Note: the PDK is modified. The flow below ran on ASAP7 with modified .lib files, in which the cells' delays, pin capacitances and power were randomly rescaled. The results are therefore not those of the original ASAP7. The other PDK files (.lef, .gds, wire RC) are unchanged.

===== src/rtl/cpu_control_unit_if.sv =====
// cpu_control_unit_if: control-unit bus to instruction memory, data memory and datapath
interface cpu_control_unit_if #(
  parameter int BUS_SIZE      = 16,
  parameter int ADDRESS_WIDTH = 4,
  parameter int FS_WIDTH      = 3
);
  logic                     instr_req;
  logic [BUS_SIZE-1:0]      instr_addr;
  logic                     instr_ready;
  logic [BUS_SIZE-1:0]      instr_data;
  logic                     mem_read;
  logic                     mem_write;
  logic                     mem_ready;
  logic [BUS_SIZE-1:0]      Dout;
  logic [ADDRESS_WIDTH-1:0] DA;
  logic [ADDRESS_WIDTH-1:0] AA;
  logic [ADDRESS_WIDTH-1:0] BA;
  logic [FS_WIDTH-1:0]      FS;
  logic                     MB;
  logic [1:0]               resultSource;
  logic                     RW;
  logic [BUS_SIZE-1:0]      PC;
  logic                     halted;
  modport master (
    output instr_req, instr_addr, mem_read, mem_write, DA, AA, BA, FS, MB, resultSource, RW, PC, halted,
    input  instr_ready, instr_data, mem_ready, Dout
  );
  modport slave (
    input  instr_req, instr_addr, mem_read, mem_write, DA, AA, BA, FS, MB, resultSource, RW, PC, halted,
    output instr_ready, instr_data, mem_ready, Dout
  );
endinterface


===== src/rtl/cpu_control_unit.sv =====
// cpu_control_unit: multi-cycle fetch/decode/execute sequencer driving cpuDatapath
module cpu_control_unit #(
  parameter int                  BUS_SIZE      = 16,
  parameter int                  ADDRESS_WIDTH = 4,
  parameter int                  FS_WIDTH      = 3,
  parameter logic [BUS_SIZE-1:0] RESET_PC      = '0
) (
  input logic               clk,
  input logic               reset,
  cpu_control_unit_if.master bus
);
  typedef enum logic [2:0] {FETCH, DECODE, EXECUTE, MEM, HALT} state_e;
  state_e              state_q;
  logic [BUS_SIZE-1:0] pc_q;
  logic [BUS_SIZE-1:0] ir_q;
  logic [BUS_SIZE-1:0] off;
  logic [BUS_SIZE-1:0] pc_inc;
  logic [3:0]          op;
  logic                take;
  logic                writes;
  assign op     = ir_q[15:12];
  assign off    = {{(BUS_SIZE-8){ir_q[7]}}, ir_q[7:0]};
  assign pc_inc = pc_q + BUS_SIZE'(1);
  assign take   = (op == 4'hC && bus.Dout == '0) || (op == 4'hD && bus.Dout != '0);
  assign writes = op <= 4'h9 || op == 4'hE;
  assign bus.instr_req    = state_q == FETCH;
  assign bus.instr_addr   = pc_q;
  assign bus.mem_read     = state_q == MEM && op == 4'hA;
  assign bus.mem_write    = state_q == MEM && op == 4'hB;
  assign bus.halted       = state_q == HALT;
  assign bus.RW           = (state_q == EXECUTE && writes) || (bus.mem_read && bus.mem_ready);
  assign bus.DA           = ir_q[11:8];
  assign bus.AA           = ir_q[7:4];
  assign bus.BA           = ir_q[3:0];
  assign bus.FS           = op[3] ? '0 : FS_WIDTH'(op[2:0]);
  assign bus.MB           = op == 4'h8;
  assign bus.resultSource = op == 4'h9 ? 2'd3 : op == 4'hA ? 2'd2 : op == 4'hE ? 2'd1 : 2'd0;
  assign bus.PC           = pc_inc;
  always_ff @(posedge clk) begin
    if (reset) begin
      state_q <= FETCH;
      pc_q    <= RESET_PC;
      ir_q    <= '0;
    end else begin
      case (state_q)
        FETCH: if (bus.instr_ready) begin
          ir_q    <= bus.instr_data;
          state_q <= DECODE;
        end
        DECODE: state_q <= EXECUTE;
        EXECUTE: begin
          state_q <= op == 4'hF ? HALT : (op == 4'hA || op == 4'hB) ? MEM : FETCH;
          if (op != 4'hA && op != 4'hB && op != 4'hF) pc_q <= (op == 4'hE || take) ? pc_q + off : pc_inc;
        end
        MEM: if (bus.mem_ready) begin
          pc_q    <= pc_inc;
          state_q <= FETCH;
        end
        HALT: state_q <= HALT;
        default: state_q <= FETCH;
      endcase
    end
  end
endmodule


===== src/flat_wrapper.sv =====
// flat-port wrapper written by rule: the top's interface ports become plain ports
module cpu_control_unit_flat 
#(
  parameter int                  BUS_SIZE      = 16,
  parameter int                  ADDRESS_WIDTH = 4,
  parameter int                  FS_WIDTH      = 3,
  parameter logic [BUS_SIZE-1:0] RESET_PC      = '0
)
  (clk, reset, bus_instr_req, bus_instr_addr, bus_mem_read, bus_mem_write, bus_DA, bus_AA, bus_BA, bus_FS, bus_MB, bus_resultSource, bus_RW, bus_PC, bus_halted, bus_instr_ready, bus_instr_data, bus_mem_ready, bus_Dout);
  cpu_control_unit_if #(.BUS_SIZE(BUS_SIZE), .ADDRESS_WIDTH(ADDRESS_WIDTH), .FS_WIDTH(FS_WIDTH)) bus_i ();
  input logic clk;
  input logic reset;
  output wire logic [$bits(bus_i.instr_req)-1:0] bus_instr_req;
  output wire logic [$bits(bus_i.instr_addr)-1:0] bus_instr_addr;
  output wire logic [$bits(bus_i.mem_read)-1:0] bus_mem_read;
  output wire logic [$bits(bus_i.mem_write)-1:0] bus_mem_write;
  output wire logic [$bits(bus_i.DA)-1:0] bus_DA;
  output wire logic [$bits(bus_i.AA)-1:0] bus_AA;
  output wire logic [$bits(bus_i.BA)-1:0] bus_BA;
  output wire logic [$bits(bus_i.FS)-1:0] bus_FS;
  output wire logic [$bits(bus_i.MB)-1:0] bus_MB;
  output wire logic [$bits(bus_i.resultSource)-1:0] bus_resultSource;
  output wire logic [$bits(bus_i.RW)-1:0] bus_RW;
  output wire logic [$bits(bus_i.PC)-1:0] bus_PC;
  output wire logic [$bits(bus_i.halted)-1:0] bus_halted;
  input wire logic [$bits(bus_i.instr_ready)-1:0] bus_instr_ready;
  input wire logic [$bits(bus_i.instr_data)-1:0] bus_instr_data;
  input wire logic [$bits(bus_i.mem_ready)-1:0] bus_mem_ready;
  input wire logic [$bits(bus_i.Dout)-1:0] bus_Dout;
  assign bus_instr_req = bus_i.instr_req;
  assign bus_instr_addr = bus_i.instr_addr;
  assign bus_mem_read = bus_i.mem_read;
  assign bus_mem_write = bus_i.mem_write;
  assign bus_DA = bus_i.DA;
  assign bus_AA = bus_i.AA;
  assign bus_BA = bus_i.BA;
  assign bus_FS = bus_i.FS;
  assign bus_MB = bus_i.MB;
  assign bus_resultSource = bus_i.resultSource;
  assign bus_RW = bus_i.RW;
  assign bus_PC = bus_i.PC;
  assign bus_halted = bus_i.halted;
  assign bus_i.instr_ready = bus_instr_ready;
  assign bus_i.instr_data = bus_instr_data;
  assign bus_i.mem_ready = bus_mem_ready;
  assign bus_i.Dout = bus_Dout;
  cpu_control_unit #(.BUS_SIZE(BUS_SIZE), .ADDRESS_WIDTH(ADDRESS_WIDTH), .FS_WIDTH(FS_WIDTH), .RESET_PC(RESET_PC)) u_core (.clk(clk), .reset(reset), .bus(bus_i));
endmodule

===== config.mk =====
export PLATFORM = asap7
export DESIGN_NAME = cpu_control_unit_flat
export DESIGN_NICKNAME = d
export VERILOG_FILES = /design/src/rtl/cpu_control_unit_if.sv /design/src/rtl/cpu_control_unit.sv /design/src/flat_wrapper.sv
export SDC_FILE = /design/constraint.sdc
export NUM_CORES = 1
export LEC_CHECK = 0
export BUFFER_PORTS_ARGS = -buffer_cell BUFx2_ASAP7_75t_R
export CAP_MARGIN = 5
export CELL_PAD_IN_SITES_DETAIL_PLACEMENT = 1
export CELL_PAD_IN_SITES_GLOBAL_PLACEMENT = 1
export CORE_MARGIN = 1.5
export CORE_UTILIZATION = 35
export CORNER = WC
export DETAILED_ROUTE_END_ITERATION = 10
export GPL_TIMING_DRIVEN = 0
export PLACE_DENSITY_LB_ADDON = 0.1
export SLEW_MARGIN = 10
export SYNTH_ARGS = -nofsm -noshare
export SYNTH_HDL_FRONTEND = slang
export SYNTH_SLANG_ARGS = --single-unit
export WC_NLDM_LIB_FILES = /design/modified/asap7sc7p5t_AO_RVT_SS_nldm_211120.lib /design/modified/asap7sc7p5t_INVBUF_RVT_SS_nldm_220122.lib /design/modified/asap7sc7p5t_OA_RVT_SS_nldm_211120.lib /design/modified/asap7sc7p5t_SIMPLE_RVT_SS_nldm_211120.lib /design/modified/asap7sc7p5t_SEQ_RVT_SS_nldm_220123.lib

===== constraint.sdc =====
# times in ps, capacitances in fF
create_clock -name clk -period 855 [get_ports clk]
set_input_delay 171 -clock clk [delete_from_list [all_inputs] [get_ports clk]]
set_output_delay 171 -clock clk [all_outputs]
set_load 0.5 [all_outputs]

===== asap7_excerpts/config.mk =====
# Some lines of asap7/config.mk
# A value set with ?= is a default, which the design's own settings replace.
export DONT_USE_CELLS          = *x1p*_ASAP7* *xp*_ASAP7*
export DONT_USE_CELLS          += SDF* ICG*
export MIN_ROUTING_LAYER       ?= M2
export MIN_CLK_ROUTING_LAYER   ?= M4
export MAX_ROUTING_LAYER       ?= M7

===== asap7_excerpts/tech.lef =====
# Some lines of asap7/lef/asap7_tech_1x_201209.lef
LAYER M1
  TYPE ROUTING ;
  DIRECTION VERTICAL ;
  PITCH 0.036 ;
  WIDTH 0.018 ;
END M1
LAYER M2
  TYPE ROUTING ;
  DIRECTION HORIZONTAL ;
  WIDTH 0.018 ;
  PITCH 0.045 0.036 ;
END M2
LAYER M3
  TYPE ROUTING ;
  DIRECTION VERTICAL ;
  PITCH 0.036 ;
  WIDTH 0.018 ;
END M3
LAYER M4
  TYPE ROUTING ;
  DIRECTION HORIZONTAL ;
  PITCH 0.048 ;
  WIDTH 0.024 ;
END M4
LAYER M5
  TYPE ROUTING ;
  DIRECTION VERTICAL ;
  PITCH 0.048 ;
  WIDTH 0.024 ;
END M5
LAYER M6
  TYPE ROUTING ;
  DIRECTION HORIZONTAL ;
  PITCH 0.064 ;
  WIDTH 0.032 ;
END M6
LAYER M7
  TYPE ROUTING ;
  DIRECTION VERTICAL ;
  PITCH 0.064 ;
  WIDTH 0.032 ;
  TYPE ROUTING ;
  DIRECTION VERTICAL ;
END M7
# Some lines of asap7/lef/asap7sc7p5t_28_R_1x_220121a.lef
SITE asap7sc7p5t
  CLASS CORE ;
  SIZE 0.054 BY 0.270 ;
END asap7sc7p5t

===== asap7_excerpts/setRC.tcl =====
# Some lines of asap7/setRC.tcl
# Resistance in kohm and capacitance in fF, per um of wire. Final timing uses extracted values instead.
set_layer_rc -layer M2 -resistance 4.62311E-02 -capacitance 1.84542E-01
set_layer_rc -layer M3 -resistance 3.63251E-02 -capacitance 1.53955E-01
set_layer_rc -layer M4 -resistance 2.03083E-02 -capacitance 1.89434E-01
set_layer_rc -layer M5 -resistance 1.93005E-02 -capacitance 1.71593E-01
set_layer_rc -layer M6 -resistance 1.18619E-02 -capacitance 1.76146E-01
set_layer_rc -layer M7 -resistance 1.25311E-02 -capacitance 1.47030E-01
set_wire_rc -signal -resistance 3.23151E-02 -capacitance 1.73323E-01
set_wire_rc -clock -resistance 5.13971E-02 -capacitance 1.44549E-01

===== asap7_excerpts/modified/cells.lib =====
/* modified .lib (not the original values) */
/* Excerpt of the modified library that the flow read. Cells: for some kinds of gate, the type with
   the most total area after synthesis of run 1. It also covers part of the worst setup path after
   layout of run 1. Some of that path's arcs have their delay table, with only the index points near
   the path's slews and loads. Where several tables fit an arc's edges, the slowest sets its delay;
   tables that set no delay on this path are left out. Further tables are examples, with their first
   few index points only. Units and nominal conditions, the same in each file, are given once. Other
   cells, attributes and tables are omitted. */
/* /design/modified/asap7sc7p5t_AO_RVT_SS_nldm_211120.lib (modified) */
library (asap7sc7p5t_AO_RVT_SS_nldm_211120) {
  delay_model : table_lookup;
  capacitive_load_unit (1,ff);
  leakage_power_unit : "1pW";
  time_unit : "1ps";
  voltage_unit : "1V";
  input_threshold_pct_fall : 50;
  input_threshold_pct_rise : 50;
  nom_voltage : 0.63;
  output_threshold_pct_fall : 50;
  output_threshold_pct_rise : 50;
  slew_lower_threshold_pct_fall : 10;
  slew_lower_threshold_pct_rise : 10;
  slew_upper_threshold_pct_fall : 90;
  slew_upper_threshold_pct_rise : 90;
  lu_table_template (delay_template_7x7_x1) {
    variable_1 : input_net_transition;
    variable_2 : total_output_net_capacitance;
  }
  cell (AO21x1_ASAP7_75t_R) {
    area : 0.08748;
    leakage_power () {
      value : 989.253;
    }
    pin (Y) {
      direction : output;
      function : "(A1 * A2) + (B)";
      max_capacitance : 46.08;
      timing () {
        related_pin : "A1";
        timing_sense : positive_unate;
        timing_type : combinational;
        cell_rise (delay_template_7x7_x1) {
          index_1 ("5, 10");
          index_2 ("0.72, 1.44");
          values ( \
            "24.5304, 29.7503", \
            "25.7857, 31.0087" \
          );
        }
      }
    }
    pin (A1) {
      direction : input;
      capacitance : 0.391025;
      rise_capacitance : 0.391025;
      fall_capacitance : 0.385366;
    }
    pin (A2) {
      direction : input;
      capacitance : 0.401472;
      rise_capacitance : 0.401291;
      fall_capacitance : 0.401472;
    }
    pin (B) {
      direction : input;
      capacitance : 0.402147;
      rise_capacitance : 0.399259;
      fall_capacitance : 0.402147;
    }
  }
}
/* /design/modified/asap7sc7p5t_INVBUF_RVT_SS_nldm_220122.lib (modified) */
library (asap7sc7p5t_INVBUF_RVT_SS_nldm_211120) {
  lu_table_template (delay_template_7x7_x1) {
    variable_1 : input_net_transition;
    variable_2 : total_output_net_capacitance;
  }
  power_lut_template (power_template_7x7_x1) {
    variable_1 : input_transition_time;
    variable_2 : total_output_net_capacitance;
  }
  cell (BUFx2_ASAP7_75t_R) {
    area : 0.0729;
    leakage_power () {
      value : 942.95;
    }
    pin (Y) {
      direction : output;
      function : "A";
      max_capacitance : 92.16;
      internal_power () {
        related_pin : "A";
        rise_power (power_template_7x7_x1) {
          index_1 ("5, 10");
          index_2 ("1.44, 2.88, 5.76");
          values ( \
            "0.105439, 0.110242, 0.114", \
            "0.103982, 0.108623, 0.112422" \
          );
        }
      }
    }
    pin (A) {
      direction : input;
      capacitance : 0.440655;
      rise_capacitance : 0.440655;
      fall_capacitance : 0.440546;
    }
  }
  cell (BUFx3_ASAP7_75t_R) {
    area : 0.08748;
    pin (Y) {
      direction : output;
      function : "A";
      max_capacitance : 92.16;
      timing () {
        related_pin : "A";
        timing_sense : positive_unate;
        timing_type : combinational;
        cell_fall (delay_template_7x7_x1) {
          index_1 ("5, 10, 20");
          index_2 ("2.88, 5.76, 11.52");
          values ( \
            "24.2418, 29.1124, 37.6864", \
            "25.6439, 30.4946, 39.088", \
            "28.7896, 33.6521, 42.2527" \
          );
        }
      }
    }
    pin (A) {
      direction : input;
      capacitance : 0.511305;
      rise_capacitance : 0.511261;
      fall_capacitance : 0.511305;
    }
  }
  cell (INVx1_ASAP7_75t_R) {
    area : 0.04374;
    leakage_power () {
      value : 438.438;
    }
    pin (Y) {
      direction : output;
      function : "!A";
      max_capacitance : 46.08;
      timing () {
        related_pin : "A";
        timing_sense : negative_unate;
        timing_type : combinational;
        cell_rise (delay_template_7x7_x1) {
          index_1 ("5, 10, 20");
          index_2 ("0.72, 1.44, 2.88");
          values ( \
            "6.85586, 10.0901, 16.4763", \
            "8.0768, 11.3333, 17.7269", \
            "10.4949, 13.8199, 20.2278" \
          );
        }
      }
    }
    pin (A) {
      direction : input;
      capacitance : 0.538252;
      rise_capacitance : 0.538252;
      fall_capacitance : 0.537644;
    }
  }
}
/* /design/modified/asap7sc7p5t_OA_RVT_SS_nldm_211120.lib (modified) */
library (asap7sc7p5t_OA_RVT_SS_nldm_211120) {
  lu_table_template (delay_template_7x7_x1) {
    variable_1 : input_net_transition;
    variable_2 : total_output_net_capacitance;
  }
  cell (OA211x2_ASAP7_75t_R) {
    area : 0.11664;
    leakage_power () {
      value : 2267.17;
    }
    pin (Y) {
      direction : output;
      function : "(A1 * B * C) + (A2 * B * C)";
      max_capacitance : 92.16;
      timing () {
        related_pin : "A1";
        timing_sense : positive_unate;
        timing_type : combinational;
        cell_rise (delay_template_7x7_x1) {
          index_1 ("5, 10, 20");
          index_2 ("1.44, 2.88");
          values ( \
            "26.8621, 31.4945", \
            "27.8472, 32.4682", \
            "29.9497, 34.5842" \
          );
        }
      }
    }
    pin (A1) {
      direction : input;
      capacitance : 0.461568;
      rise_capacitance : 0.459055;
      fall_capacitance : 0.461568;
    }
    pin (A2) {
      direction : input;
      capacitance : 0.491031;
      rise_capacitance : 0.491031;
      fall_capacitance : 0.490572;
    }
    pin (B) {
      direction : input;
      capacitance : 0.372241;
      rise_capacitance : 0.372241;
      fall_capacitance : 0.367134;
    }
    pin (C) {
      direction : input;
      capacitance : 0.382659;
      rise_capacitance : 0.382659;
      fall_capacitance : 0.375634;
    }
  }
}
/* /design/modified/asap7sc7p5t_SIMPLE_RVT_SS_nldm_211120.lib (modified) */
library (asap7sc7p5t_SIMPLE_RVT_SS_nldm_211120) {
  lu_table_template (delay_template_7x7_x1) {
    variable_1 : input_net_transition;
    variable_2 : total_output_net_capacitance;
  }
  power_lut_template (power_template_7x7_x1) {
    variable_1 : input_transition_time;
    variable_2 : total_output_net_capacitance;
  }
  cell (AND2x2_ASAP7_75t_R) {
    area : 0.08748;
    leakage_power () {
      value : 1174.4;
    }
    pin (Y) {
      direction : output;
      function : "(A * B)";
      max_capacitance : 92.16;
      timing () {
        related_pin : "A";
        timing_sense : positive_unate;
        timing_type : combinational;
        cell_rise (delay_template_7x7_x1) {
          index_1 ("5, 10");
          index_2 ("1.44, 2.88");
          values ( \
            "17.8489, 21.4278", \
            "18.7484, 22.3255" \
          );
        }
      }
    }
    pin (A) {
      direction : input;
      capacitance : 0.447496;
      rise_capacitance : 0.447496;
      fall_capacitance : 0.437154;
    }
    pin (B) {
      direction : input;
      capacitance : 0.490388;
      rise_capacitance : 0.489888;
      fall_capacitance : 0.490388;
    }
  }
  cell (MAJx2_ASAP7_75t_R) {
    area : 0.13122;
    leakage_power () {
      value : 1318.42;
    }
    pin (Y) {
      direction : output;
      function : "(A * B) + (A * C) + (B * C)";
      max_capacitance : 92.16;
      timing () {
        related_pin : "A";
        timing_sense : positive_unate;
        timing_type : combinational;
        cell_rise (delay_template_7x7_x1) {
          index_1 ("5, 10");
          index_2 ("1.44, 2.88, 5.76");
          values ( \
            "17.4405, 20.6797, 26.2891", \
            "18.2795, 21.5097, 27.1259" \
          );
        }
      }
    }
    pin (A) {
      direction : input;
      capacitance : 0.516968;
      rise_capacitance : 0.516702;
      fall_capacitance : 0.516968;
    }
    pin (B) {
      direction : input;
      capacitance : 0.972994;
      rise_capacitance : 0.965182;
      fall_capacitance : 0.972994;
    }
    pin (C) {
      direction : input;
      capacitance : 0.820838;
      rise_capacitance : 0.820838;
      fall_capacitance : 0.81925;
    }
  }
  cell (NAND2x1_ASAP7_75t_R) {
    area : 0.08748;
    leakage_power () {
      value : 642.537;
    }
    pin (Y) {
      direction : output;
      function : "(!A) + (!B)";
      max_capacitance : 46.08;
      timing () {
        related_pin : "A";
        timing_sense : negative_unate;
        timing_type : combinational;
        cell_rise (delay_template_7x7_x1) {
          index_1 ("5, 10, 20");
          index_2 ("0.72, 1.44, 2.88");
          values ( \
            "10.2654, 13.5204, 19.8933", \
            "11.393, 14.676, 21.0753", \
            "13.8191, 17.0821, 23.4817" \
          );
        }
      }
    }
    pin (A) {
      direction : input;
      capacitance : 0.758417;
      rise_capacitance : 0.758417;
      fall_capacitance : 0.731784;
    }
    pin (B) {
      direction : input;
      capacitance : 0.758044;
      rise_capacitance : 0.757969;
      fall_capacitance : 0.758044;
    }
  }
  cell (NOR2x1_ASAP7_75t_R) {
    area : 0.08748;
    leakage_power () {
      value : 784.467;
    }
    pin (Y) {
      direction : output;
      function : "(!A * !B)";
      max_capacitance : 46.08;
      timing () {
        related_pin : "A";
        timing_sense : negative_unate;
        timing_type : combinational;
        cell_rise (delay_template_7x7_x1) {
          index_1 ("5, 10");
          index_2 ("0.72, 1.44");
          values ( \
            "11.0163, 14.6899", \
            "12.3057, 16.0065" \
          );
        }
      }
    }
    pin (A) {
      direction : input;
      capacitance : 0.752164;
      rise_capacitance : 0.730474;
      fall_capacitance : 0.752164;
    }
    pin (B) {
      direction : input;
      capacitance : 0.764523;
      rise_capacitance : 0.764523;
      fall_capacitance : 0.763145;
    }
  }
  cell (OR3x1_ASAP7_75t_R) {
    area : 0.08748;
    leakage_power () {
      value : 697.009;
    }
    pin (Y) {
      direction : output;
      function : "(A) + (B) + (C)";
      max_capacitance : 46.08;
      timing () {
        related_pin : "A";
        timing_sense : positive_unate;
        timing_type : combinational;
        cell_fall (delay_template_7x7_x1) {
          index_1 ("10, 20, 40, 80");
          index_2 ("1.44, 2.88");
          values ( \
            "32.5774, 38.901", \
            "34.1262, 40.4404", \
            "37.9828, 44.3007", \
            "44.8986, 51.3596" \
          );
        }
      }
    }
    pin (A) {
      direction : input;
      capacitance : 0.472294;
      rise_capacitance : 0.472294;
      fall_capacitance : 0.471658;
    }
    pin (B) {
      direction : input;
      capacitance : 0.439377;
      rise_capacitance : 0.433706;
      fall_capacitance : 0.439377;
    }
    pin (C) {
      direction : input;
      capacitance : 0.439825;
      rise_capacitance : 0.432141;
      fall_capacitance : 0.439825;
    }
  }
  cell (OR5x1_ASAP7_75t_R) {
    area : 0.11664;
    pin (Y) {
      direction : output;
      function : "(A) + (B) + (C) + (D) + (E)";
      max_capacitance : 46.08;
      timing () {
        related_pin : "E";
        timing_sense : positive_unate;
        timing_type : combinational;
        cell_fall (delay_template_7x7_x1) {
          index_1 ("20, 40");
          index_2 ("1.44, 2.88, 5.76, 11.52");
          values ( \
            "56.5563, 64.3796, 77.0294, 98.6727", \
            "58.712, 66.5561, 79.1903, 100.845" \
          );
        }
      }
    }
    pin (A) {
      direction : input;
      capacitance : 0.41543;
      rise_capacitance : 0.41543;
      fall_capacitance : 0.413639;
    }
    pin (B) {
      direction : input;
      capacitance : 0.373876;
      rise_capacitance : 0.368513;
      fall_capacitance : 0.373876;
    }
    pin (C) {
      direction : input;
      capacitance : 0.372547;
      rise_capacitance : 0.365565;
      fall_capacitance : 0.372547;
    }
    pin (D) {
      direction : input;
      capacitance : 0.373648;
      rise_capacitance : 0.365424;
      fall_capacitance : 0.373648;
    }
    pin (E) {
      direction : input;
      capacitance : 0.405636;
      rise_capacitance : 0.396562;
      fall_capacitance : 0.405636;
    }
  }
  cell (XNOR2x1_ASAP7_75t_R) {
    area : 0.17496;
    pin (Y) {
      direction : output;
      function : "(A * B) + (!A * !B)";
      max_capacitance : 46.08;
      timing () {
        related_pin : "B";
        timing_sense : positive_unate;
        timing_type : combinational;
        when : "A";
        cell_fall (delay_template_7x7_x1) {
          index_1 ("10, 20");
          index_2 ("0.72, 1.44");
          values ( \
            "22.458, 25.5382", \
            "25.4273, 28.5108" \
          );
        }
      }
    }
    pin (A) {
      direction : input;
      capacitance : 1.29558;
      rise_capacitance : 1.28447;
      fall_capacitance : 1.29558;
    }
    pin (B) {
      direction : input;
      capacitance : 1.30379;
      rise_capacitance : 1.29843;
      fall_capacitance : 1.30379;
    }
  }
  cell (XNOR2x2_ASAP7_75t_R) {
    area : 0.16038;
    leakage_power () {
      value : 1672.78;
    }
    pin (Y) {
      direction : output;
      function : "(A * B) + (!A * !B)";
      max_capacitance : 92.16;
      internal_power () {
        related_pin : "B";
        when : "!A";
        rise_power (power_template_7x7_x1) {
          index_1 ("5, 10");
          index_2 ("1.44, 2.88");
          values ( \
            "0.246702, 0.250222", \
            "0.244445, 0.247891" \
          );
        }
      }
    }
    pin (A) {
      direction : input;
      capacitance : 0.839038;
      rise_capacitance : 0.838281;
      fall_capacitance : 0.839038;
    }
    pin (B) {
      direction : input;
      capacitance : 0.798676;
      rise_capacitance : 0.798676;
      fall_capacitance : 0.719493;
    }
  }
}
/* /design/modified/asap7sc7p5t_SEQ_RVT_SS_nldm_220123.lib (modified) */
library (asap7sc7p5t_SEQ_RVT_SS_nldm_220123) {
  lu_table_template (delay_template_7x7) {
    variable_1 : input_net_transition;
    variable_2 : total_output_net_capacitance;
  }
  power_lut_template (passive_power_template_7x1) {
    variable_1 : input_transition_time;
  }
  cell (DFFHQNx1_ASAP7_75t_R) {
    area : 0.2916;
    leakage_power () {
      value : 2298.22;
    }
    pin (QN) {
      direction : output;
      function : "IQN";
      max_capacitance : 46.08;
      timing () {
        related_pin : "CLK";
        timing_sense : non_unate;
        timing_type : rising_edge;
        cell_fall (delay_template_7x7) {
          index_1 ("20, 40");
          index_2 ("0.72, 1.44, 2.88");
          values ( \
            "41.65, 46.3002, 53.6258", \
            "45.4757, 50.1236, 57.451" \
          );
        }
      }
    }
    pin (CLK) {
      direction : input;
      capacitance : 0.428772;
      rise_capacitance : 0.428704;
      fall_capacitance : 0.428772;
      internal_power () {
        when : "(!D * !QN)";
        fall_power (passive_power_template_7x1) {
          index_1 ("5, 10, 20");
          values ( \
            "0.47838, 0.476151, 0.471808" \
          );
        }
      }
    }
    pin (D) {
      direction : input;
      capacitance : 0.503737;
      rise_capacitance : 0.503737;
      fall_capacitance : 0.497911;
    }
    ff (IQN,IQNN) {
      clocked_on : "CLK";
      next_state : "!D";
    }
  }
}

(results with the modified .lib)
Word level (Yosys, flattened, before mapping) --
Cells that the tools add are included.
Storage, ports and cells: register bits 35, output and inout bits 55
Operators by class: $add $sub $neg 2, magnitude comparators 1, equal/unequal tests 18, mux-type cells 13, reductions and logical operators 20
Operator list (number):
- $mux 16 | 3
- $eq 4x4->1 const B | 8
- $pmux 16 s2 | 1
- $add 16x1->16 const B | 1
- $add 16x16->16 | 1
- $logic_not 16->1 | 1
- $reduce_bool 16->1 | 1
- $pmux 3 s5 | 1
- $mux 3 | 4
- $ne 4x4->1 const B | 3
- $logic_and 1x1->1 | 8
- $eq 3x2->1 const B | 2
- $mux 2 | 3
- $logic_or 1x1->1 | 5
- $le 4x4->1 const B | 1
- $ne 2x2->1 const B | 2
- $reduce_and 2->1 | 2
- $eq 3x1->1 const B | 1
- $eq 3x3->1 const B | 1
- $logic_not 3->1 | 1
- $reduce_and 3->1 | 1
- $ne 2x1->1 const B | 1
- $reduce_bool 2->1 | 1
- $mux 1 | 1

Longest topological paths before layout --
Gate-level depths: netlist of run 1.
depth after elaboration 7, depth in mapped cells 12

Worst setup path before layout of run 1 --
No wires, ideal clock.
path type input-to-reg, start point in bus_Dout[13], end point reg u_core.pc_q[9] (netlist: u_core.bus.instr_addr[9]), setup time 4.5 ps, arrival time 491.1 ps, required time 850.5 ps, slack 359.4 ps, cell stages on the path 9, buffers on the path 1, cell sequence OR4x1 -> OR5x1 -> OA21x2 -> XNOR2x2 -> OR5x1 -> AO21x1 -> AO21x1 -> OA211x2 -> BUFx2
Between the ends: cells in the longest elaborated chain, start to end 7, elaborated cells between the ends (all ways) 9, classes of those cells mux (3); reduce/logical (6)
RTL lines:
- start: declaration | RTL line flat_wrapper.sv:29 | input wire logic [$bits(bus_i.Dout)-1:0] bus_Dout;
- $logic_not 16->1 / $reduce_bool 16->1 (equally long branches) | RTL line cpu_control_unit.sv:24 | assign take = (op == 4'hC && bus.Dout == '0) || (op == 4'hD && bus.Dout != '0);
- $logic_and 1x1->1 | RTL line cpu_control_unit.sv:24
- $logic_or 1x1->1 (*) | RTL line cpu_control_unit.sv:24
- $logic_or 1x1->1 (*) | RTL line cpu_control_unit.sv:53 | if (op != 4'hA && op != 4'hB && op != 4'hF) pc_q <= (op == 4'hE || take) ? pc_q + off : pc_inc;
- $mux 16 (*) (2 in a row) | RTL line cpu_control_unit.sv:53
- $pmux 16 s2 (*) | RTL line cpu_control_unit.sv:45 | case (state_q)
- end signal: assignment | RTL line cpu_control_unit.sv:53
- end signal: assignment | RTL line cpu_control_unit.sv:56 | pc_q <= pc_inc;
- end: declaration | RTL line cpu_control_unit.sv:14 | logic [BUS_SIZE-1:0] pc_q;
Every way passes the cells marked *; elsewhere a longest branch is shown, timed or not. The select of a mux whose other input is x is not followed. A chain may end at the register's enable or synchronous reset.

Worst setup path in the final report of run 1 --
start point reg u_core.pc_q[4] (netlist: u_core.bus.instr_addr[4]), end point out bus_PC[14]
Between the ends: cells in the longest elaborated chain, start to end 1
RTL lines:
- $add 16x1->16 | RTL line cpu_control_unit.sv:23 | assign pc_inc = pc_q + BUS_SIZE'(1);
- end: declaration | RTL line flat_wrapper.sv:24 | output wire logic [$bits(bus_i.PC)-1:0] bus_PC;
Every way passes these cells.

Cells and area after synthesis of run 1, for the excerpt's cell types --
Cells by type:
- DFFHQNx1 | number 35, total area 10.206 um^2
- BUFx2 | number 60, total area 4.374 um^2
- XNOR2x2 | number 23, total area 3.689 um^2
- OA211x2 | number 26, total area 3.033 um^2
- AO21x1 | number 34, total area 2.974 um^2
- OR3x1 | number 21, total area 1.837 um^2
- AND2x2 | number 20, total area 1.750 um^2
- INVx1 | number 37, total area 1.618 um^2
- NAND2x1 | number 18, total area 1.575 um^2
- OR5x1 | number 8, total area 0.933 um^2
- MAJx2 | number 6, total area 0.787 um^2
- NOR2x1 | number 9, total area 0.787 um^2
- BUFx3 | number 5, total area 0.437 um^2
- XNOR2x1 | number 1, total area 0.175 um^2
- types not in the excerpt (19) | number 99, total area 11.577 um^2
- all cells | number 402, total area 45.752 um^2

Slew, load and delay along the final worst setup path of run 1 --
Extracted parasitics: loads include the wires, and delays are computed at the effective capacitance, not at the whole load.
Launch: path type reg-to-output, clock arrival at the launching flip-flop 69.1 ps
Arc by arc:
- DFFHQNx1 | timing arc CLK to QN, edges rise to fall, input wire delay 0.0 ps, input transition 30.4 ps, output load 0.71 fF, arc delay 43.6 ps
- BUFx3 | timing arc A to Y, edges fall to fall, input wire delay 0.1 ps, input transition 16.7 ps, output load 6.28 fF, arc delay 32.8 ps
- OR5x1 | timing arc E to Y, edges fall to fall, input wire delay 1.1 ps, input transition 25.7 ps, output load 3.26 fF, arc delay 66.5 ps
- OR3x1 | timing arc C to Y, edges fall to fall, input wire delay 0.4 ps, input transition 37.8 ps, output load 3.05 fF, arc delay 45.3 ps
- OR2x2 | timing arc B to Y, edges fall to fall, input wire delay 0.4 ps, input transition 30.1 ps, output load 0.55 fF, arc delay 27.1 ps
- BUFx3 | timing arc A to Y, edges fall to fall, input wire delay 0.0 ps, input transition 9.3 ps, output load 5.22 fF, arc delay 29.1 ps
- OR3x1 | timing arc A to Y, edges fall to fall, input wire delay 0.4 ps, input transition 22.2 ps, output load 2.16 fF, arc delay 37.6 ps
- OR2x2 | timing arc B to Y, edges fall to fall, input wire delay 0.1 ps, input transition 23.9 ps, output load 1.38 fF, arc delay 27.8 ps
- XNOR2x1 | timing arc B to Y, edges fall to fall, input wire delay 0.1 ps, input transition 12.0 ps, output load 0.90 fF, arc delay 23.8 ps
- BUFx2 | timing arc A to Y, edges fall to fall, input wire delay 0.1 ps, input transition 15.6 ps, output load 0.63 fF, arc delay 24.7 ps
At the end point: arrival time 430.1 ps, required time 684.0 ps, slack 253.9 ps

(results with the modified .lib)
==> results of run 1 <==
## cell usage in the layout (no fill, tap or decap), drive strengths merged, types with 6 or more instances in the layout
cell and instances:
BUF 161, INV 38, DFFHQN 35, AO21 34, OA211 26, XNOR2 24, OR3 21, AND2 20
NAND2 18, OA21 14, AND3 13, OR2 11, OR4 10, XOR2 9, NOR2 9, OR5 8
OAI21 7, AOI21 7, MAJ 6
## per-layer routing
| layer | routed length, um | vias up |
|---|---|---|
| M7 | 0 | - |
| M6 | 0 | 0 |
| M5 | 44 | 0 |
| M4 | 132 | 43 |
| M3 | 563 | 209 |
| M2 | 514 | 2074 |
| M1 | - | 1555 |
## worst max path at each step
stage	slack (ps)	end	depth (start not counted)	from
2_1_floorplan	359	u_core.bus.instr_addr[9]	9	bus_Dout[13]
3_3_place_gp	318	u_core.bus.instr_addr[9]	10	bus_Dout[13]
3_5_place_dp	318	u_core.bus.instr_addr[9]	10	bus_Dout[13]
4_1_cts	249	bus_PC[14]	9	u_core.bus.instr_addr[4]
5_1_grt	235	bus_PC[14]	9	u_core.bus.instr_addr[4]
6_report	254	bus_PC[14]	9	u_core.bus.instr_addr[4]
## registers in the layout (all words and copies together) (netlist names)
| signal | flops |
|---|---|
| u_core.ir_q | 16 |
| u_core.bus.instr_addr | 16 |
| u_core.state_q | 3 |
## power groups by stage
stage	Clock (mW)	Sequential, mW	Combinational [mW]
after floorplan	0	0.0465	0.0221
after detailed placement	0	0.0468	0.0301
after CTS	0.0222	0.0453	0.0302
final	0.0214	0.0453	0.0298
after global placement	0	0.0468	0.0299
after global routing	0.0235	0.0455	0.0319
## worst max-delay path, stage by stage, from the launching register on
cell and delay (ps):
DFFHQNx1 44, BUFx3 33, OR5x1 66, OR3x1 45, OR2x2 27, BUFx3 29
OR3x1 38, OR2x2 28, XNOR2x1 24, BUFx2 25
## area by class of cell
| class | count | area share |
|---|---|---|
| multi-input cells | 265 | 0.526 |
| repair buffers | 89 | 0.117 |
| plain buffers | 65 | 0.0869 |
| flip-flops and latches | 35 | 0.184 |
| inverters | 37 | 0.0292 |
| clock inverters | 1 | 0.00132 |
| clock buffers | 7 | 0.0119 |
| well taps | 82 | 0.0432 |
## cell families (layout without fill, tap and decap cells)
family | after synthesis | in the layout
flip-flops | 35 | 35
XOR/XNOR | 33 | 33
adder cells (fa/ha/maj) | 7 | 7
AO/OA/AOI/OAI | 104 | 104
AND/OR/NAND/NOR | 121 | 121
buffers and inverters | 102 | 199
==> out/metrics.csv, run 1 <==
metric;value;unit
adder-cell share of the synthesized area;0.0217;
Worst setup EP type;primary output;
Sink Count;35;
first-pass GRT wire length;1960;um
Power Total;0.0965;mW
Max FO, Critical Path;8;
Sw Share;0.312;
final core occ;0.439;
gpl congestion;0.528;
final WL;1260;um
multi-input logic area;29.1;um2
# Post-CTS Setup Buffers;0;
Hold Crit Depth;3;
dpl cell area;54.6;um2
post-synth top area share;0.223;
worst reg2reg path depth;11;
skew final;4.06;ps
CORE AREA;126;um2
Die H;14.4;um
drt via density;6.68;
H-tree depth;2;
Switch Pwr;0.0301;mW
worst slew pin tran;69.7;ps
DP HPWL;993;um
Starting Density;0.363;
I/O Buffers;89;
setup violators final;0;
Fmax achieved;1660;MHz
Peak VDD IR;0.000504;V
area fraction in compound gates after synthesis;0.253;
Netlist cell types;33;
GR peak layer;M2;
final cell count without fillers;581;
placed cells;573;
1st-iter DRT viols;105;
r2r endpoint;u_core.bus.instr_addr[14];
Avg Cell Area, Syn;0.114;um2
Int Power;0.0660;mW
simple-gate area share of the yosys netlist;0.246;
clk root buf;BUFx4;
sequential-to-total area share from yosys stat;0.223;
DRT Pass-1 Iters;4;
WHS;79.4;ps
Sequential Power Share;0.470;
flop and latch count out of synthesis;35;
maximum number of pins on one net before global-route repair;11;
Final nets;535;
Post-synth top cells;BUFx2, INVx1, DFFHQNx1;
Residual DRC;0;
RR Startpoint;u_core.bus.instr_addr[4];
Most used DFF post-synth;DFFHQNx1;
GR M3 Demand/Resource;0.137;
Wirelength per Cell;2.16;um
P_leak;484;nW
grt ovf;0;
cell row count;41;
FF/Latch Area;10.2;um2
area leader, netlist;DFFHQNx1;
clock network power share;0.222;
Worst-Skew Late Latency;69;ps
fin crit share;0.703;
Tot GR Track Use;0.0732;
CTS max path bufs;2;
Fin. Hold Viols;0;
vias in the first global route;3655;
IO Pins;91;
count leader, synth;BUFx2;
Die Area;208;um2
post-route worst setup slack;254;ps
Pins Over Slew Limit;0;
post-synthesis cell count;402;
Ant. Diodes;0;
# resized after CTS;0;
Reg clk slew, reported paths;30;ps
fillers;903;
Hold/Removal Path Class;reg -> reg;
reg2reg setup slack;421;ps
share of cells above drive strength 1;0.553;
min Tclk post-route;601;ps
Gate power share;0.308;
status;finished, final reports clean;
ANT nets after route;0;
YS warnings;1;
Data required, critical path;684;ps
Setup TNS;0;ps
CTS Hold Bufs;0;
pwr/cell area;1740;mW/mm2
Max-slew headroom;0.782;
critical path type;reg -> out;
CTS tree;done;
fin area;55.4;um2
M4 Usage GRT;0.0357;
Synth Net Count;439;
Hold EP;u_core.state_q[1];
XOR/XNOR Fraction of Synth Area;0.116;
Vias;3881;
RSZ-0062 raised after global routing;no;
Chip Width;14.4;um
hold path start;u_core.state_q[2];
critical path launch point type;flip-flop;
Area Overhead vs Synth;21.0;%
Num CTS Buffers;5;
largest family of logic cells by synthesized area;compound AO/OA/AOI/OAI gates;
M2 Use GR;0.167;
pre-CTS setup slack;318;ps
Async S/R FF share, synth;0;
Data arrival, critical path;430;ps
Max Cap Viol;0;
area of the mapped netlist;45.8;um2
synth top area cells;DFFHQNx1, BUFx2, XNOR2x2, OA211x2, AO21x1;
Power figures use the tool's default switching activity.
==> run 2, diff against run 1 <==
- ABC_AREA: default -> 1
- clock period: 855 -> 560 ps (I/O delays scaled with it)
(results with the modified .lib)
==> run 2 against run 1 <==
Via count grew 0.15%. Clock skew grew 0.41 ps. Core utilization down 1.5 points. Synthesized cell count grew 11%. Count of clock-buffer cells in the layout unchanged. First-iteration DRC count down 70%. Flip-flop and latch count did not move. Die area up 8.4%. Cell count is 8.8% higher.
==> out/metrics.csv, run 2 <==
metric;value;unit
post-synthesis cell count;447;
first-pass GRT wire length;1970;um
Netlist cell types;34;
fin crit share;0.812;
max incr delay on CP;56;ps
pwr/cell area;2520;mW/mm2
Chip Width;15.0;um
Data arrival, critical path;343;ps
Final nets;580;
Async S/R FF share, synth;0;
Data required, critical path;448;ps
Setup TNS;0;ps
worst slew pin tran;63.6;ps
Max-slew headroom;0.801;
Post-synth top cells;INVx1, NAND2x1, OA21x2;
Worst-Skew Late Latency;70;ps
Worst setup EP type;primary output;
crit-path leading delay family;compound AO/OA/AOI/OAI gates;
DP HPWL;1060;um
DRT Pass-1 Iters;2;
CORE AREA;142;um2
final WL;1250;um
P_leak;542;nW
Residual DRC;0;
area leader, netlist;DFFHQNx1;
setup violators final;0;
min Tclk post-route;455;ps
# Post-CTS Setup Buffers;0;
Reg clk slew, reported paths;30;ps
vias in the first global route;3909;
Avg Cell Area, Syn;0.113;um2
critical path type;reg -> out;
Max Cap Viol;0;
Num CTS Buffers;5;
post-route worst setup slack;105;ps
ANT nets after route;0;
skew final;4.47;ps
CTS Hold Bufs;0;
Die Area;226;um2
post-synth top area share;0.202;
CTS max path bufs;2;
pre-CTS setup slack;181;ps
1st-iter DRT viols;31;
Starting Density;0.356;
most common cell after layout, fill and taps aside;BUFx2;
most frequent cells in the layout;BUFx2, INVx1, NAND2x1;
drt via density;6.15;
IO Pins;91;
Fin. Hold Viols;0;
I/O Buffers;89;
# resized after CTS;0;
Ant. Diodes;0;
Die H;15.0;um
status;finished, final reports clean;
maximum number of pins on one net before global-route repair;11;
cell row count;44;
CTS tree;done;
synth top area cells;DFFHQNx1, NAND2x1, OA21x2, XOR2x2, OAI21x1;
WP buf/inv;4;
Sink Count;35;
share of cells above drive strength 1;0.474;
Synth Net Count;484;
grt ovf;0;
area of the mapped netlist;50.6;um2
M4 Usage GRT;0.0360;
Hold/Removal Path Class;in -> reg;
gpl congestion;0.516;
M2 Use GR;0.138;
YS warnings;1;
Max FO, Critical Path;6;
sequential-to-total area share from yosys stat;0.202;
crit path cell chain;INVx2 -> NAND2x1 -> INVx1 -> AO22x1 -> AO21x1 -> AO22x1 -> BUFx2 -> BUFx2;
Pins Over Slew Limit;0;
Tot GR Track Use;0.0683;
GR peak layer;M3;
Vias;3887;
Fmax achieved;2200;MHz
Peak VDD IR;0.000923;V
count leader, synth;INVx1;
Wirelength per Cell;1.98;um
RSZ-0062 raised after global routing;no;
critical path launch point type;flip-flop;
clk root buf;BUFx4;
Area Overhead vs Synth;19.3;%
Most used DFF post-synth;DFFHQNx1;
flop and latch count out of synthesis;35;
Worst path slowest cell;DFFHQNx1;
H-tree depth;2;
GR M3 Demand/Resource;0.141;
==> run 2: changes by cell type in the layout (fill, tap and decap cells not counted), moves of 10 or more <==
cell     before  now
AO21x1       34   24
AOI21x1       7   19
BUFx2       151  112
INVx1        37   55
NAND2x1      18   53
NOR2x1        9   34
OA211x2      26    1
OA21x2       14   44
OAI21x1       7   34
OR3x1        21    3
OR4x1        10    0
XNOR2x2      23    4
XOR2x2        9   25
==> run 2: cells by family after synthesis <==
logic type | Yosys count | share of synthesized area
buffers and inverters | 104 | 0.136
AND/OR/NAND/NOR | 148 | 0.291
AO/OA/AOI/OAI | 125 | 0.262
adder cells (fa/ha/maj) | 6 | 0.0170
flip-flops | 35 | 0.202
XOR/XNOR | 29 | 0.0919
==> run 2: report_power, final <==
part | leakage [nW] | internal, mW | switching (mW)
logic | 467 | 0.0214 | 0.0274
registers | 68.9 | 0.0672 | 0.00358
clock network | 5.73 | 0.0122 | 0.0201
total | 542 | 0.101 | 0.0511
==> run 2: final timing paths <==
kind                            slack (ps)  depth (start not counted)                         to              start
worst max-delay path                   105                          8                     bus_RW    u_core.ir_q[15]
worst min-delay path                    73                          2             u_core.ir_q[3]  bus_instr_data[3]
worst min register to register          75                          3            u_core.ir_q[10]    u_core.ir_q[10]
worst max register to register         264                         11  u_core.bus.instr_addr[12]  u_core.state_q[1]
==> run 2: metrics by stage <==
step                std cells  power, mW   util  area, um2  hold slack, ps
floorplan                 447      0.110      -       50.6            73.2
global placement          624      0.123  0.419       59.7            74.4
detailed placement        624      0.123  0.419       59.7            74.8
CTS                       632      0.155  0.424       60.4            70.9
global route              632      0.159  0.424       60.4            68.5
finish                    632      0.152  0.424       60.4            72.9
==> run 2: metal layers <==
| layer | wire length, um | vias up |
|---|---|---|
| M2 | 501 | 2078 |
| M4 | 105 | 54 |
| M5 | 36 | 0 |
| M3 | 608 | 161 |
| M7 | 0 | - |
| M6 | 0 | 0 |
| M1 | - | 1594 |
==> run 2: cell type report <==
class,instances,area [um2]
Buffer,34,3.48
Inverter,70,3.43
Tap cell,88,2.57
Clock inverter,1,0.0729
Multi-Input combinational cell,308,33.5
Timing Repair Buffer,89,6.49
Fill cell,1037,82.0
Sequential cell,35,10.2
Clock buffer,7,0.656
==> run 3, diff against run 2 <==
- clock period: 560 -> 370 ps (I/O delays scaled with it)
(results with the modified .lib)
==> run 3 against run 2 <==
The run now ends with setup timing unresolved. Register-to-register slack worse by 210 ps. Cell count increased by 4.3%. Worst setup slack got worse by 110 ps. Largest power group unchanged. Highest routed layer unchanged.
==> out/metrics.csv, run 3 (synthesis gave the netlist of run 2 again) <==
metric;value;unit
CTS max path bufs;2;
WP buf/inv;3;
Sink Count;35;
share of cells above drive strength 1;0.508;
Final nets;607;
worst slew pin tran;65.2;ps
Reg clk slew, reported paths;31;ps
Die Area;226;um2
placed cells;624;
clk root buf;BUFx4;
post-route worst setup slack;-6.78;ps
Int Power;0.156;mW
r2r endpoint;u_core.bus.instr_addr[12];
crit path cell chain;BUFx6f -> NOR2x2 -> NAND2x2 -> NOR2x2 -> AND4x2 -> NAND2x1 -> XOR2x2 -> INVx1 -> BUFx3;
Ant. Diodes;0;
Max-slew headroom;0.796;
RSZ-0062 raised after global routing;yes;
Worst setup EP type;primary output;
RR Startpoint;u_core.ir_q[13];
Starting Density;0.356;
worst reg2reg path depth;11;
skew final;4.69;ps
1st-iter DRT viols;38;
Sequential Power Share;0.456;
crit-path leading delay family;simple AND/OR/NAND/NOR gates;
Max Cap Viol;0;
Vias;3979;
final core occ;0.444;
reg2reg setup slack;58;ps
Residual DRC;0;
CP dominant cell by count;NOR2x2;
CORE AREA;142;um2
Hold/Removal Path Class;in -> reg;
DRT Pass-1 Iters;2;
Data required, critical path;296;ps
Wirelength per Cell;1.95;um
grt ovf;0;
vias in the first global route;4041;
Data arrival, critical path;303;ps
max incr delay on CP;46;ps
hold path start;bus_instr_data[5];
setup violators final;4;
CTS tree;done;
fillers;1057;
Die H;15.0;um
WHS;34.6;ps
critical path launch point type;flip-flop;
status;complete, but fails checks;
P_leak;578;nW
failing checks;setup timing;
IO Pins;91;
Switch Pwr;0.0789;mW
DP HPWL;1060;um
first-pass GRT wire length;2010;um
Gate power share;0.336;
gpl congestion;0.516;
Setup TNS;-12.6;ps
Worst path slowest cell;DFFHQNx1;
Sw Share;0.335;
I/O Buffers;89;
ANT nets after route;0;
drt via density;6.04;
H-tree depth;2;
Tot GR Track Use;0.0698;
Pins Over Slew Limit;0;
Area Overhead vs Synth;24.9;%
Hold Crit Depth;2;
final WL;1280;um
final cell count without fillers;659;
fin crit share;1.02;
Hold EP;u_core.ir_q[5];
most common cell after layout, fill and taps aside;BUFx2;
most frequent cells in the layout;BUFx2, INVx1, NAND2x1;
Chip Width;15.0;um
maximum number of pins on one net before global-route repair;11;
Fin. Hold Viols;0;
CTS Hold Bufs;0;
clock network power share;0.208;
Fmax achieved;2650;MHz
cell row count;44;
pwr/cell area;3720;mW/mm2
critical path type;reg -> out;
Max FO, Critical Path;3;
Peak VDD IR;0.00140;V
min Tclk post-route;377;ps
Worst-Skew Late Latency;70;ps
Num CTS Buffers;5;
run 3: final cells by class:
cell class / count / area [um2] / share of cell area
inverter: 70 / 3.44 / 0.0544
sequential: 35 / 10.2 / 0.161
buffer: 30 / 3.06 / 0.0484
tap: 88 / 2.57 / 0.0406
timing repair buffer: 120 / 9.40 / 0.149
clock buffer: 7 / 0.656 / 0.0104
multi-input combinational: 308 / 33.8 / 0.535
clock inverter: 1 / 0.0729 / 0.00115
run 3: power groups by stage:
stage	Combinational [mW]	Sequential, mW	Clock (mW)
finish	0.0790	0.107	0.0490
detailed placement	0.0756	0.111	0
global placement	0.0752	0.110	0
CTS	0.0795	0.107	0.0510
floorplan	0.0565	0.110	0
global route	0.0845	0.108	0.0535
run 3: worst max path at each step:
stage | slack, ps | startpoint | cells past startpoint | end
floorplan | 69 | u_core.ir_q[15] | 7 | bus_RW
global placement | 27 | u_core.ir_q[15] | 8 | bus_RW
detailed placement | 29 | u_core.ir_q[15] | 8 | bus_RW
CTS | -17 | u_core.bus.instr_addr[0] | 9 | bus_PC[12]
global route | -19 | u_core.bus.instr_addr[5] | 9 | bus_PC[12]
finish | -7 | u_core.bus.instr_addr[3] | 9 | bus_PC[12]
run 3: per-stage QoR:
stage	worst slack [ps]	total power, mW	area [um2]
after CTS	-17.3	0.238	62.5
after global routing	-19.0	0.246	63.2
after global placement	26.7	0.186	59.7
after floorplan	68.9	0.166	50.6
final	-6.78	0.235	63.2
after detailed placement	29.4	0.186	59.7
run 3: metal layers:
layer  global-route usage  vias to the layer above  routed length [um]
M7                      0                        -                   0
M6                      0                        0                   0
M5                 0.0163                        0                  36
M4                 0.0357                       54                 103
M3                  0.146                      144                 631
M2                  0.140                     2134                 510
M1                      -                     1647                   -
run 3: what timing repair did:
item                                    CTS  global route
setup buffers                            22             9
endpoints found under the setup margin    7            10
resized for setup                        10             4
pin swaps                                 9             7
gates cloned                              0             0
